$ cat src/rtl/mem_avalon_master_if.sv
// Avalon-MM bus bundle between the MEM-stage master and a data memory slave.
interface mem_avalon_master_if #(
    parameter int ADDR_W = 32
);
    logic [ADDR_W-1:0] avm_address;
    logic              avm_read;
    logic              avm_write;
    logic [31:0]       avm_writedata;
    logic [3:0]        avm_byteenable;
    logic              avm_waitrequest;
    logic [31:0]       avm_readdata;
    logic              avm_readdatavalid;

    modport master (
        output avm_address,
        output avm_read,
        output avm_write,
        output avm_writedata,
        output avm_byteenable,
        input  avm_waitrequest,
        input  avm_readdata,
        input  avm_readdatavalid
    );

    modport slave (
        input  avm_address,
        input  avm_read,
        input  avm_write,
        input  avm_writedata,
        input  avm_byteenable,
        output avm_waitrequest,
        output avm_readdata,
        output avm_readdatavalid
    );
endinterface

$ cat src/rtl/mem_avalon_master.sv
// MEM-stage data access unit: turns EX/MEM load/store requests into
// Avalon-MM transfers, stalls the pipeline and extends load data.
module mem_avalon_master #(
    parameter int ADDR_W  = 32,
    parameter int TIMEOUT = 255
) (
    input  logic        CLK,
    input  logic        RST,
    input  logic        MemRead,
    input  logic        MemWrite,
    input  logic [31:0] Addr,
    input  logic [31:0] WData,
    input  logic [2:0]  Funct3,
    output logic        oStall,
    output logic [31:0] oRData,
    output logic        oRDataValid,
    output logic        oMisaligned,
    output logic        oTimeout,
    mem_avalon_master_if.master avm
);
    localparam int CW = $clog2(TIMEOUT + 1);
    localparam logic [CW-1:0] CNT_LAST = CW'(TIMEOUT - 1);

    localparam logic [2:0] IDLE    = 3'd0;
    localparam logic [2:0] WR_REQ  = 3'd1;
    localparam logic [2:0] RD_REQ  = 3'd2;
    localparam logic [2:0] RD_WAIT = 3'd3;
    localparam logic [2:0] DONE    = 3'd4;

    logic [2:0]    state;
    logic [1:0]    lat_a;
    logic [2:0]    lat_f3;
    logic [CW-1:0] cnt;
    logic          expired;
    logic          req;
    logic          illegal;
    logic [3:0]    be;
    logic [31:0]   wd;
    logic [31:0]   ext;
    logic [7:0]    rbyte;
    logic [15:0]   rhalf;

    assign req     = MemRead | MemWrite;
    assign expired = (cnt == CNT_LAST);

    assign oStall = ((state == IDLE) & req)
                  | (state == WR_REQ)
                  | (state == RD_REQ)
                  | (state == RD_WAIT);

    always_comb begin
        illegal = (Funct3 == 3'b011)
                | (Funct3[2:1] == 2'b11)
                | (MemWrite & Funct3[2])
                | ((Funct3[1:0] == 2'b01) & Addr[0])
                | ((Funct3[1:0] == 2'b10) & (Addr[1:0] != 2'b00));
    end

    always_comb begin
        be = 4'b1111;
        wd = WData;
        case (Funct3[1:0])
            2'b00: begin
                be = 4'b0001 << Addr[1:0];
                wd = {4{WData[7:0]}};
            end
            2'b01: begin
                be = 4'b0011 << {Addr[1], 1'b0};
                wd = {2{WData[15:0]}};
            end
            default: begin
                be = 4'b1111;
                wd = WData;
            end
        endcase
    end

    // Lane select uses the latched address; the bus returns a whole word.
    always_comb begin
        rbyte = avm.avm_readdata[{lat_a, 3'b000} +: 8];
        rhalf = lat_a[1] ? avm.avm_readdata[31:16]
                         : avm.avm_readdata[15:0];
        case (lat_f3)
            3'b000:  ext = {{24{rbyte[7]}}, rbyte};
            3'b100:  ext = {24'd0, rbyte};
            3'b001:  ext = {{16{rhalf[15]}}, rhalf};
            3'b101:  ext = {16'd0, rhalf};
            default: ext = avm.avm_readdata;
        endcase
    end

    always_ff @(posedge CLK) begin
        if (RST) begin
            state              <= IDLE;
            lat_a              <= 2'd0;
            lat_f3             <= 3'd0;
            cnt                <= '0;
            oRData             <= 32'd0;
            oRDataValid        <= 1'b0;
            oMisaligned        <= 1'b0;
            oTimeout           <= 1'b0;
            avm.avm_address    <= '0;
            avm.avm_read       <= 1'b0;
            avm.avm_write      <= 1'b0;
            avm.avm_writedata  <= 32'd0;
            avm.avm_byteenable <= 4'd0;
        end else begin
            case (state)
                IDLE: begin
                    if (req) begin
                        lat_a  <= Addr[1:0];
                        lat_f3 <= Funct3;
                        cnt    <= '0;
                        if (illegal) begin
                            oMisaligned <= 1'b1;
                            state       <= DONE;
                        end else begin
                            avm.avm_address    <= ADDR_W'({Addr[31:2], 2'b00});
                            avm.avm_byteenable <= be;
                            avm.avm_writedata  <= wd;
                            if (MemWrite) begin
                                avm.avm_write <= 1'b1;
                                state         <= WR_REQ;
                            end else begin
                                avm.avm_read <= 1'b1;
                                state        <= RD_REQ;
                            end
                        end
                    end
                end
                WR_REQ: begin
                    cnt <= cnt + 1'b1;
                    if (!avm.avm_waitrequest) begin
                        avm.avm_write <= 1'b0;
                        state         <= DONE;
                    end else if (expired) begin
                        avm.avm_write <= 1'b0;
                        oTimeout      <= 1'b1;
                        state         <= DONE;
                    end
                end
                RD_REQ: begin
                    cnt <= cnt + 1'b1;
                    if (!avm.avm_waitrequest) begin
                        avm.avm_read <= 1'b0;
                        if (avm.avm_readdatavalid) begin
                            oRData      <= ext;
                            oRDataValid <= 1'b1;
                            state       <= DONE;
                        end else if (expired) begin
                            oRData      <= 32'd0;
                            oRDataValid <= 1'b1;
                            oTimeout    <= 1'b1;
                            state       <= DONE;
                        end else begin
                            state <= RD_WAIT;
                        end
                    end else if (expired) begin
                        avm.avm_read <= 1'b0;
                        oRData       <= 32'd0;
                        oRDataValid  <= 1'b1;
                        oTimeout     <= 1'b1;
                        state        <= DONE;
                    end
                end
                RD_WAIT: begin
                    cnt <= cnt + 1'b1;
                    if (avm.avm_readdatavalid) begin
                        oRData      <= ext;
                        oRDataValid <= 1'b1;
                        state       <= DONE;
                    end else if (expired) begin
                        oRData      <= 32'd0;
                        oRDataValid <= 1'b1;
                        oTimeout    <= 1'b1;
                        state       <= DONE;
                    end
                end
                DONE: begin
                    oRDataValid <= 1'b0;
                    oMisaligned <= 1'b0;
                    oTimeout    <= 1'b0;
                    state       <= IDLE;
                end
                default: state <= IDLE;
            endcase
        end
    end
endmodule

$ cat src/flat_wrapper.sv
// flat-port wrapper written by rule: the top's interface ports become plain ports
module mem_avalon_master_flat 
#(
    parameter int ADDR_W  = 32,
    parameter int TIMEOUT = 255
)
  (CLK, RST, MemRead, MemWrite, Addr, WData, Funct3, oStall, oRData, oRDataValid, oMisaligned, oTimeout, avm_avm_address, avm_avm_read, avm_avm_write, avm_avm_writedata, avm_avm_byteenable, avm_avm_waitrequest, avm_avm_readdata, avm_avm_readdatavalid);
  mem_avalon_master_if #(.ADDR_W(ADDR_W)) avm_i ();
  input  logic CLK;
  input  logic RST;
  input  logic MemRead;
  input  logic MemWrite;
  input  logic [31:0] Addr;
  input  logic [31:0] WData;
  input  logic [2:0] Funct3;
  output logic oStall;
  output logic [31:0] oRData;
  output logic oRDataValid;
  output logic oMisaligned;
  output logic oTimeout;
  output wire logic [$bits(avm_i.avm_address)-1:0] avm_avm_address;
  output wire logic [$bits(avm_i.avm_read)-1:0] avm_avm_read;
  output wire logic [$bits(avm_i.avm_write)-1:0] avm_avm_write;
  output wire logic [$bits(avm_i.avm_writedata)-1:0] avm_avm_writedata;
  output wire logic [$bits(avm_i.avm_byteenable)-1:0] avm_avm_byteenable;
  input wire logic [$bits(avm_i.avm_waitrequest)-1:0] avm_avm_waitrequest;
  input wire logic [$bits(avm_i.avm_readdata)-1:0] avm_avm_readdata;
  input wire logic [$bits(avm_i.avm_readdatavalid)-1:0] avm_avm_readdatavalid;
  assign avm_avm_address = avm_i.avm_address;
  assign avm_avm_read = avm_i.avm_read;
  assign avm_avm_write = avm_i.avm_write;
  assign avm_avm_writedata = avm_i.avm_writedata;
  assign avm_avm_byteenable = avm_i.avm_byteenable;
  assign avm_i.avm_waitrequest = avm_avm_waitrequest;
  assign avm_i.avm_readdata = avm_avm_readdata;
  assign avm_i.avm_readdatavalid = avm_avm_readdatavalid;
  mem_avalon_master #(.ADDR_W(ADDR_W), .TIMEOUT(TIMEOUT)) u_core (.CLK(CLK), .RST(RST), .MemRead(MemRead), .MemWrite(MemWrite), .Addr(Addr), .WData(WData), .Funct3(Funct3), .oStall(oStall), .oRData(oRData), .oRDataValid(oRDataValid), .oMisaligned(oMisaligned), .oTimeout(oTimeout), .avm(avm_i));
endmodule
$ cat config.mk
export PLATFORM = asap7
export DESIGN_NAME = mem_avalon_master_flat
export DESIGN_NICKNAME = d
export VERILOG_FILES = /design/src/rtl/mem_avalon_master_if.sv /design/src/rtl/mem_avalon_master.sv /design/src/flat_wrapper.sv
export SDC_FILE = /design/constraint.sdc
export NUM_CORES = 1
export LEC_CHECK = 0
export BUFFER_PORTS_ARGS = -buffer_cell BUFx4_ASAP7_75t_R
export CORE_MARGIN = 1
export CORE_UTILIZATION = 40
export CORNER = TC
export CTS_BUF_LIST = BUFx8_ASAP7_75t_R
export CTS_CLUSTER_SIZE = 16
export DETAILED_ROUTE_END_ITERATION = 8
export PLACE_DENSITY = 0.66
export SYNTH_ARGS = -nofsm -noshare
export SYNTH_HDL_FRONTEND = slang
export SYNTH_SLANG_ARGS = --single-unit
$ cat constraint.sdc
# times in ps, capacitances in fF
create_clock -name CLK -period 350 [get_ports CLK]
set_clock_uncertainty 10 [all_clocks]
set_input_delay 70 -clock CLK [delete_from_list [all_inputs] [get_ports CLK]]
set_output_delay 70 -clock CLK [all_outputs]
set_load 1 [all_outputs]
; ---- Yosys cells after proc, flatten, opt, wreduce, memory -nomap -nowiden
; Cells that the tools add are included.
; W data, S select, Z words.
[totals]
ff_bits = 119
output_inout_bits = 106
inputBits = 105
[op_classes]
n_mux = 42
shift = 3
addsub = 1
bitwise_logic = 13
n_eq_ne = 20
reduce_logical = 19
[op_table]
columns = operator, count
row1 = $pmux W32 S2, 2
row2 = $pmux W32 S4, 1
row3 = $mux W32, 3
row4 = $shiftx A32 B6 Y8, 1
row5 = $mux W3, 8
row6 = $mux W1, 17
row7 = $mux W16, 1
row8 = $pmux W8 S2, 1
row9 = $pmux W3 S4, 1
row10 = $reduce_bool A2 Y1, 6
row11 = $reduce_and A5 Y1, 2
row12 = $eq A3 B2 Y1 const B, 3
row13 = $eq A3 B3 Y1 const B, 3
row14 = $add A8 B1 Y8 const B, 1
row15 = $eq A8 B8 Y1 const B, 1
row16 = $mux W8, 1
row17 = $ne A2 B2 Y1 const B, 4
row18 = $or A1 B1 Y1, 8
row19 = $pmux W4 S2, 1
row20 = $eq A3 B1 Y1 const B, 2
row21 = $logic_not A3 Y1, 2
row22 = $ne A3 B2 Y1 const B, 2
row23 = $pmux W1 S2, 3
row24 = $reduce_and A2 Y1, 3
row25 = other kinds (15), 21

; ---- Longest topological paths before layout
; Gate-level depths: netlist of run 1.
[depth]
depth_word = 8
ltp_mapped = 8
mapped_depth_nobuf = 6

; ---- Worst setup path before layout of run 1
; OpenSTA, ideal clock, no wires.
[synth_timing]
path_type = input-to-reg
startpoint = in avm_avm_waitrequest
endpoint = reg u_core.oRData[17]
slack_ps = 39.0
t_arrival_ps = 280.7
stages = 7
setup_time_ps = 20.3
path_cell_list = BUFx2 NAND2x1 AND4x1 BUFx2 AND3x1 BUFx2 AO221x2
[synth_between]
elab_chain_cells = 2
[synth_rtl]
columns = element, line_no
row1 = from (decl), flat_wrapper.sv:26  ; input wire logic [$bits(avm_i.avm_waitrequest)-1:0] avm_avm_waitrequest;
row2 = $mux W32, mem_avalon_master.sv:144  ; if (!avm.avm_waitrequest) begin
row3 = $pmux W32 S2, mem_avalon_master.sv:108  ; case (state)
row4 = to (signal assigned), mem_avalon_master.sv:147  ; oRData <= ext;
row5 = to (signal assigned), mem_avalon_master.sv:169  ; oRData <= ext;
row6 = to (decl), mem_avalon_master.sv:15  ; output logic [31:0] oRData,
; No other way between the ends.
; A chain may end at the register's enable or synchronous reset.

; ---- Worst setup path after layout of run 1
[layout_timing]
startpoint = reg u_core.state[0]
endpoint = out oStall
[layout_between]
elab_chain_cells = 5
[layout_rtl]
columns = element, line_no
row1 = from (decl), mem_avalon_master.sv:30  ; logic [2:0] state;
row2 = from (signal assigned), mem_avalon_master.sv:94  ; state <= IDLE;
row3 = from (signal assigned), mem_avalon_master.sv:116  ; state <= DONE;
row4 = from (signal assigned), mem_avalon_master.sv:123  ; state <= WR_REQ;
row5 = $logic_not A3 Y1, mem_avalon_master.sv:46  ; assign oStall = ((state == IDLE) & req)
row6 = $and A1 B1 Y1, mem_avalon_master.sv:46
row7 = $or A1 B1 Y1, mem_avalon_master.sv:47  ; | (state == WR_REQ)
row8 = $or A1 B1 Y1, mem_avalon_master.sv:48  ; | (state == RD_REQ)
row9 = $or A1 B1 Y1 *, mem_avalon_master.sv:49  ; | (state == RD_WAIT);
row10 = to (decl), flat_wrapper.sv:16  ; output logic oStall;
; Every way passes the cells marked *; elsewhere a longest branch is shown, timed or not.

==> flow_summary_export.csv, run 1 <==
group,metric,value,unit
sta,setup_slack,19.4,ps
floorplanning,dieHeight,16.6,um
sta,final-hold-violation-count,0,
logic_synthesis,yosysWarnings,1,
clock_network,clk_path_buf_depth,2,
routing,first_iter_violations,129,
place,port_buffers,208,
floorplanning,initial_core_util,40.8,%
pwr,ir_drop,3040,uV
global_routing,grt_pass1_wl,3430,um
run,maxCapViolations,0,
finish,nets,980,
logic_synthesis,netlist_instances,685,
clock_network,cts-root-buf,"BUFx8",
critical_path,criticalPathCategory,"flip-flop to primary output",
finish,multi_input_area,40.4,um2
global_routing,grt_pass1_vias,6618,
worst_hold_path,min-delay-path-class,"primary input to flip-flop",
floorplanning,die_x,16.6,um
floorplanning,core_area,208,um2
floorplanning,row_count,53,
floorplanning,dieArea,274,um2
routing,wirelength,2210,um
logic_synthesis,syn_avg_cell_area,0.124,um2
pwr,clockPowerShare,33.6,%
clock_network,path_clk_slew,15,ps
clock_network,numClockSinks,119,
sta,setup_viol,0,
global_routing,grt_max_degree,65,
finish,drive_gt1_share,49.0,%
place,dpl_worst_slack,18.2,ps
routing,avgRoutedWirePerCell,2.23,um
routing,vias,7157,
clock_network,cts_inserted_buffers,17,
clock_network,hold_buffers,0,
sta,hold_slack,24.5,ps
clock_network,h-tree-depth,4,
pwr,swShare,27.7,%
sta,maxSlewViolCount,0,
logic_synthesis,ys_seq_area_share,40.9,%
sta,grt_setup_unrepaired,"false",
pwr,p_leak,112,nW
global_routing,overflow,0,
routing,drc,0,
place,dp_hpwl,1710,um
routing,drtAntennaViolNets,0,
sta,final.period_utilization,94.4,%
logic_synthesis,synth_top_area_share,40.9,%
critical_path,start_kind,"flip-flop",
logic_synthesis,synth_area_leaders,"DFFHQNx1 (41%), OA211x2 (10%), INVx1 (6.6%)",
floorplanning,io-pin-count,211,
clock_network,cts_repair_resize_count,0,
global_routing,track_usage,9.66,%
routing,dr.pass1.iters,4,
clock_network,insertion_delay,62,ps
clock_network,cts_tree,"built",
status,outcome,"complete, no violations",
pwr,power_frac_comb,24.9,%
sta,fin_crit,331,ps
sta,max_slew.worst_pin.slew,108,ps
logic_synthesis,ys_ff_latch,119,
pwr,p_int,0.809,mW
sta,slew_headroom,66.3,%
sta,max_freq,3030,MHz
critical_path,cp_data_required_time,270,ps
worst_hold_path,min_path_cells,2,
clock_network,cts_setup_buffers,0,
pwr,p_total,1.12,mW
pwr,pwr_density_cell,10100,nW/um2
finish,insertedDiodeCount,0,
routing,via_per_inst,7.20,
finish,ff_latch_area,34.7,um2
finish,fillers,1070,
logic_synthesis,yosysTopAreaCell,"DFFHQNx1",
logic_synthesis,synth.cell_area,84.8,um2
critical_path,endpoint_kind,"primary output",
pwr,p_switching,0.310,mW
critical_path,reg2regPathDepth,5,
place,gp_congestion,0.575,
sta,setup_tns,0,ps
logic_synthesis,synth_cell_type_count,35,
critical_path,critPathArrivalTime,251,ps
finish,area_growth,30.9,%
pwr,seqPwrFrac,41.5,%
critical_path,cp_max_fo,8,
worst max-delay path, stage by stage, from the launching register on:
cell	delay, ps
DFFHQNx1	79
NAND2x2	36
OAI21x1	19
INVx1	23
BUFx4	31
routing by layer:
metal,up-vias,global-route usage (%),routed length [um]
M7,-,0,0
M6,0,0,0
M5,0,3.45,91
M4,98,5.53,303
M3,542,17.0,949
M2,3776,21.8,869
M1,2741,-,-
registers in the layout, indices dropped and copies added, names as in the netlist:
register and cells:
u_core.oMisaligned 1, u_core.lat_f3 3, u_core.oRData 32, u_core.avm.avm_write 1, u_core.avm.avm_byteenable 4, u_core.state 3
u_core.oTimeout 1, u_core.avm.avm_read 1, u_core.lat_a 2, u_core.avm.avm_writedata 32, u_core.oRDataValid 1, u_core.avm.avm_address 30
u_core.cnt 8
final timing paths:
check | start | endpoint | slack [ps]
worst max-delay path | u_core.state[0] | oStall | 19
worst min register to register | u_core.oTimeout | u_core.oTimeout | 46
worst min-delay path | RST | u_core.oRData[4] | 25
worst max register to register | u_core.state[0] | u_core.oRData[31] | 27
layout by cell type (no fill, tap or decap), types with 9 or more instances in the layout:
cell type	n
AND2x2	41
AND3x1	17
AO21x1	40
AO221x2	16
AO22x1	9
BUFx3	12
BUFx4	208
BUFx8	20
DFFHQNx1	119
INVx1	129
NAND2x1	20
OA211x2	75
OA21x2	27
OR2x2	13
OR3x1	63
power groups by stage:
stage | clock, mW | combinational [mW] | sequential (mW)
after floorplan | 0 | 0.180 | 0.476
after global placement | 0 | 0.276 | 0.478
after detailed placement | 0 | 0.278 | 0.478
after CTS | 0.380 | 0.279 | 0.465
after global routing | 0.392 | 0.291 | 0.466
final | 0.376 | 0.279 | 0.465
logic make-up after synthesis:
kind of cell              share of synthesized area, %
and+or+nand+nor                                   18.7
other                                           0.0516
AOI/OAI and AO/OA                                 28.5
DFF                                               40.9
buffers and inverters                             11.5
xor gates and xnor gates                         0.378
synth_stat cells (all sizes together):
library cell  number
AOI21              7
AO32               8
AO21              40
AND3              17
TIELO              1
XOR2               1
AND2              42
OAI22              6
AO221             24
OR2               13
AOI221             1
AND4               5
NOR3               1
XNOR2              1
INV              128
AO211              1
AOI211             4
DFFHQN           119
AO22               9
AND5               1
OR4                6
OA211             75
OAI21              4
OA21              27
OR5                2
OR3               63
NAND2             21
BUF               53
NOR2               5
metrics by stage:
stage | utilization (%) | std cells | instance area [um2]
finish | 53.4 | 994 | 111
detailed placement | 51.3 | 962 | 107
global placement | 51.3 | 962 | 107
global route | 53.4 | 994 | 111
floorplan | - | 686 | 84.9
CTS | 53.4 | 994 | 111
layout make-up:
| type | count | area share (%) |
|---|---|---|
| Multi-Input combinational cell | 384 | 36.3 |
| Sequential cell | 119 | 31.2 |
| Timing Repair Buffer | 223 | 20.5 |
| Inverter | 128 | 5.05 |
| Clock buffer | 20 | 3.15 |
| Tap cell | 106 | 2.78 |
| Clock inverter | 12 | 0.853 |
| Tie cell | 2 | 0.0788 |
Note: power is estimated with default switching activity, not from simulation.
==> inputs of run 2 (changes only) <==
- PLACE_DENSITY: 0.66 -> 0.75
==> flow_summary_export.csv, run 2 (synthesized netlist as in run 1, its figures left out) <==
group,metric,value,unit
place,dp_hpwl,1640,um
clock_network,h-tree-depth,4,
sta,setup_tns,0,ps
worst_hold_path,min-delay-path-class,"primary input to flip-flop",
global_routing,track_usage,9.54,%
routing,wirelength,2180,um
clock_network,cts-root-buf,"BUFx8",
worst_hold_path,hold_path_end,"u_core.oRData[5]",
critical_path,timing.rr.start,"u_core.cnt[4]",
routing,avgRoutedWirePerCell,2.19,um
worst_hold_path,min-delay-start,"RST",
sta,final.period_utilization,96.4,%
floorplanning,io-pin-count,211,
finish,drive_gt1_share,49.1,%
clock_network,clk_path_buf_depth,2,
critical_path,reg2regPathDepth,5,
routing,via_per_inst,7.06,
clock_network,path_clk_slew,15,ps
sta,maxSlewViolCount,0,
floorplanning,dieArea,274,um2
floorplanning,dieHeight,16.6,um
routing,first_iter_violations,267,
global_routing,grt_pass1_wl,3380,um
critical_path,start_kind,"flip-flop",
routing,dr.pass1.iters,4,
critical_path,startpoint,"u_core.state[0]",
routing,vias,7033,
critical_path,regToRegSetupSlack,32,ps
clock_network,hold_buffers,0,
worst_hold_path,min_path_cells,2,
place,port_buffers,208,
global_routing,overflow,0,
critical_path,criticalPathCategory,"flip-flop to primary output",
sta,setup_viol,0,
clock_network,cts_tree,"built",
sta,grt_setup_unrepaired,"false",
sta,max_freq,2960,MHz
place,dp.cells,964,
sta,fin_crit,337,ps
sta,final-hold-violation-count,0,
clock_network,insertion_delay,62,ps
critical_path,rr_endpoint,"u_core.oRData[16]",
clock_network,cts_setup_buffers,0,
floorplanning,row_count,53,
status,outcome,"complete, no violations",
finish,final_cell_mix,"BUFx4 (208), INVx1 (128), DFFHQNx1 (119)",
clock_network,cts_inserted_buffers,17,
floorplanning,core_area,208,um2
routing,drc,0,
place,gp_congestion,0.591,
sta,max_slew.worst_pin.slew,111,ps
clock_network,cts_repair_resize_count,0,
critical_path,endpoint_kind,"primary output",
clock_network,numClockSinks,119,
critical_path,cp_data_required_time,270,ps
pwr,pwr_density_cell,10000,nW/um2
finish,top_regs,"u_core.avm.avm_writedata (32), u_core.oRData (32), u_core.avm.avm_address (30)",
run,maxCapViolations,0,
pwr,p_leak,112,nW
sta,slew_headroom,65.4,%
finish,fillers,1059,
floorplanning,die_x,16.6,um
global_routing,grt_max_degree,51,
finish,final_common_cell,"BUFx4",
finish,fin_cells,996,
finish,insertedDiodeCount,0,
global_routing,grt_pass1_vias,6525,
pwr,ir_drop,3160,uV
critical_path,critPathArrivalTime,257,ps
floorplanning,initial_core_util,40.8,%
finish,area_growth,31.3,%
finish,nets,982,
routing,drtAntennaViolNets,0,
critical_path,cp_max_fo,8,
run 2: cell types whose count changed in the layout (fill, tap and decap cells not counted), sizes merged:
cell / delta
CKINVDC: +1
INV: +1
run 2: power breakdown:
part           total, mW  switching, mW  leakage (nW)  internal, mW
sequential         0.465         0.0135          26.5         0.452
combinational      0.277          0.127          80.0         0.150
clock              0.375          0.181          5.74         0.193
total               1.12          0.322           112         0.796
run 2: through the flow:
step | worst slack [ps] | power, mW | instance area [um2] | hold slack, ps | utilization [%]
5_1_grt | 0.222 | 1.15 | 111 | 22.8 | 53.6
4_1_cts | 11.6 | 1.12 | 111 | 23.4 | 53.6
2_1_floorplan | 39.0 | 0.656 | 84.9 | 41.4 | -
3_5_place_dp | 30.9 | 0.755 | 107 | 44.0 | 51.4
6_report | 12.6 | 1.12 | 111 | 25.6 | 53.6
3_3_place_gp | 34.2 | 0.754 | 107 | 43.3 | 51.4
run 2: worst max-delay path by stage:
| stage | slack, ps | cells past startpoint | end |
|---|---|---|---|
| 2_1_floorplan | 39 | 7 | u_core.oRData[17] |
| 3_3_place_gp | 34 | 6 | u_core.avm.avm_writedata[29] |
| 3_5_place_dp | 31 | 6 | u_core.avm.avm_writedata[25] |
| 4_1_cts | 12 | 4 | oStall |
| 5_1_grt | 0.2 | 4 | oStall |
| 6_report | 13 | 4 | oStall |
run 2: final cells by class:
cell class / instances / area [um2] / share of cell area, %
tie cells: 2 / 0.0875 / 0.0785
repair buffers: 225 / 23.0 / 20.7
clock buffers: 18 / 3.15 / 2.83
inverters: 128 / 5.61 / 5.04
well taps: 106 / 3.09 / 2.77
multi-input cells: 384 / 40.3 / 36.2
clock inverters: 14 / 1.44 / 1.30
flip-flops and latches: 119 / 34.7 / 31.2
run 2: worst max-delay path, stage by stage (launching register included):
cell      delay (ps)
DFFHQNx1          76
NAND2x1           45
OAI21x1           20
INVx1             23
BUFx4             31
run 2: layer usage:
layer  track usage [%]  share of wire [%]  wire [um]  up-vias
M7                   0                  0          0        -
M6                   0                  0          0        0
M5                2.80                3.8         82        0
M4                6.34                 15        326      106
M3                16.1                 41        899      498
M2                22.1                 40        869     3684
M1                   -                  -          -     2745
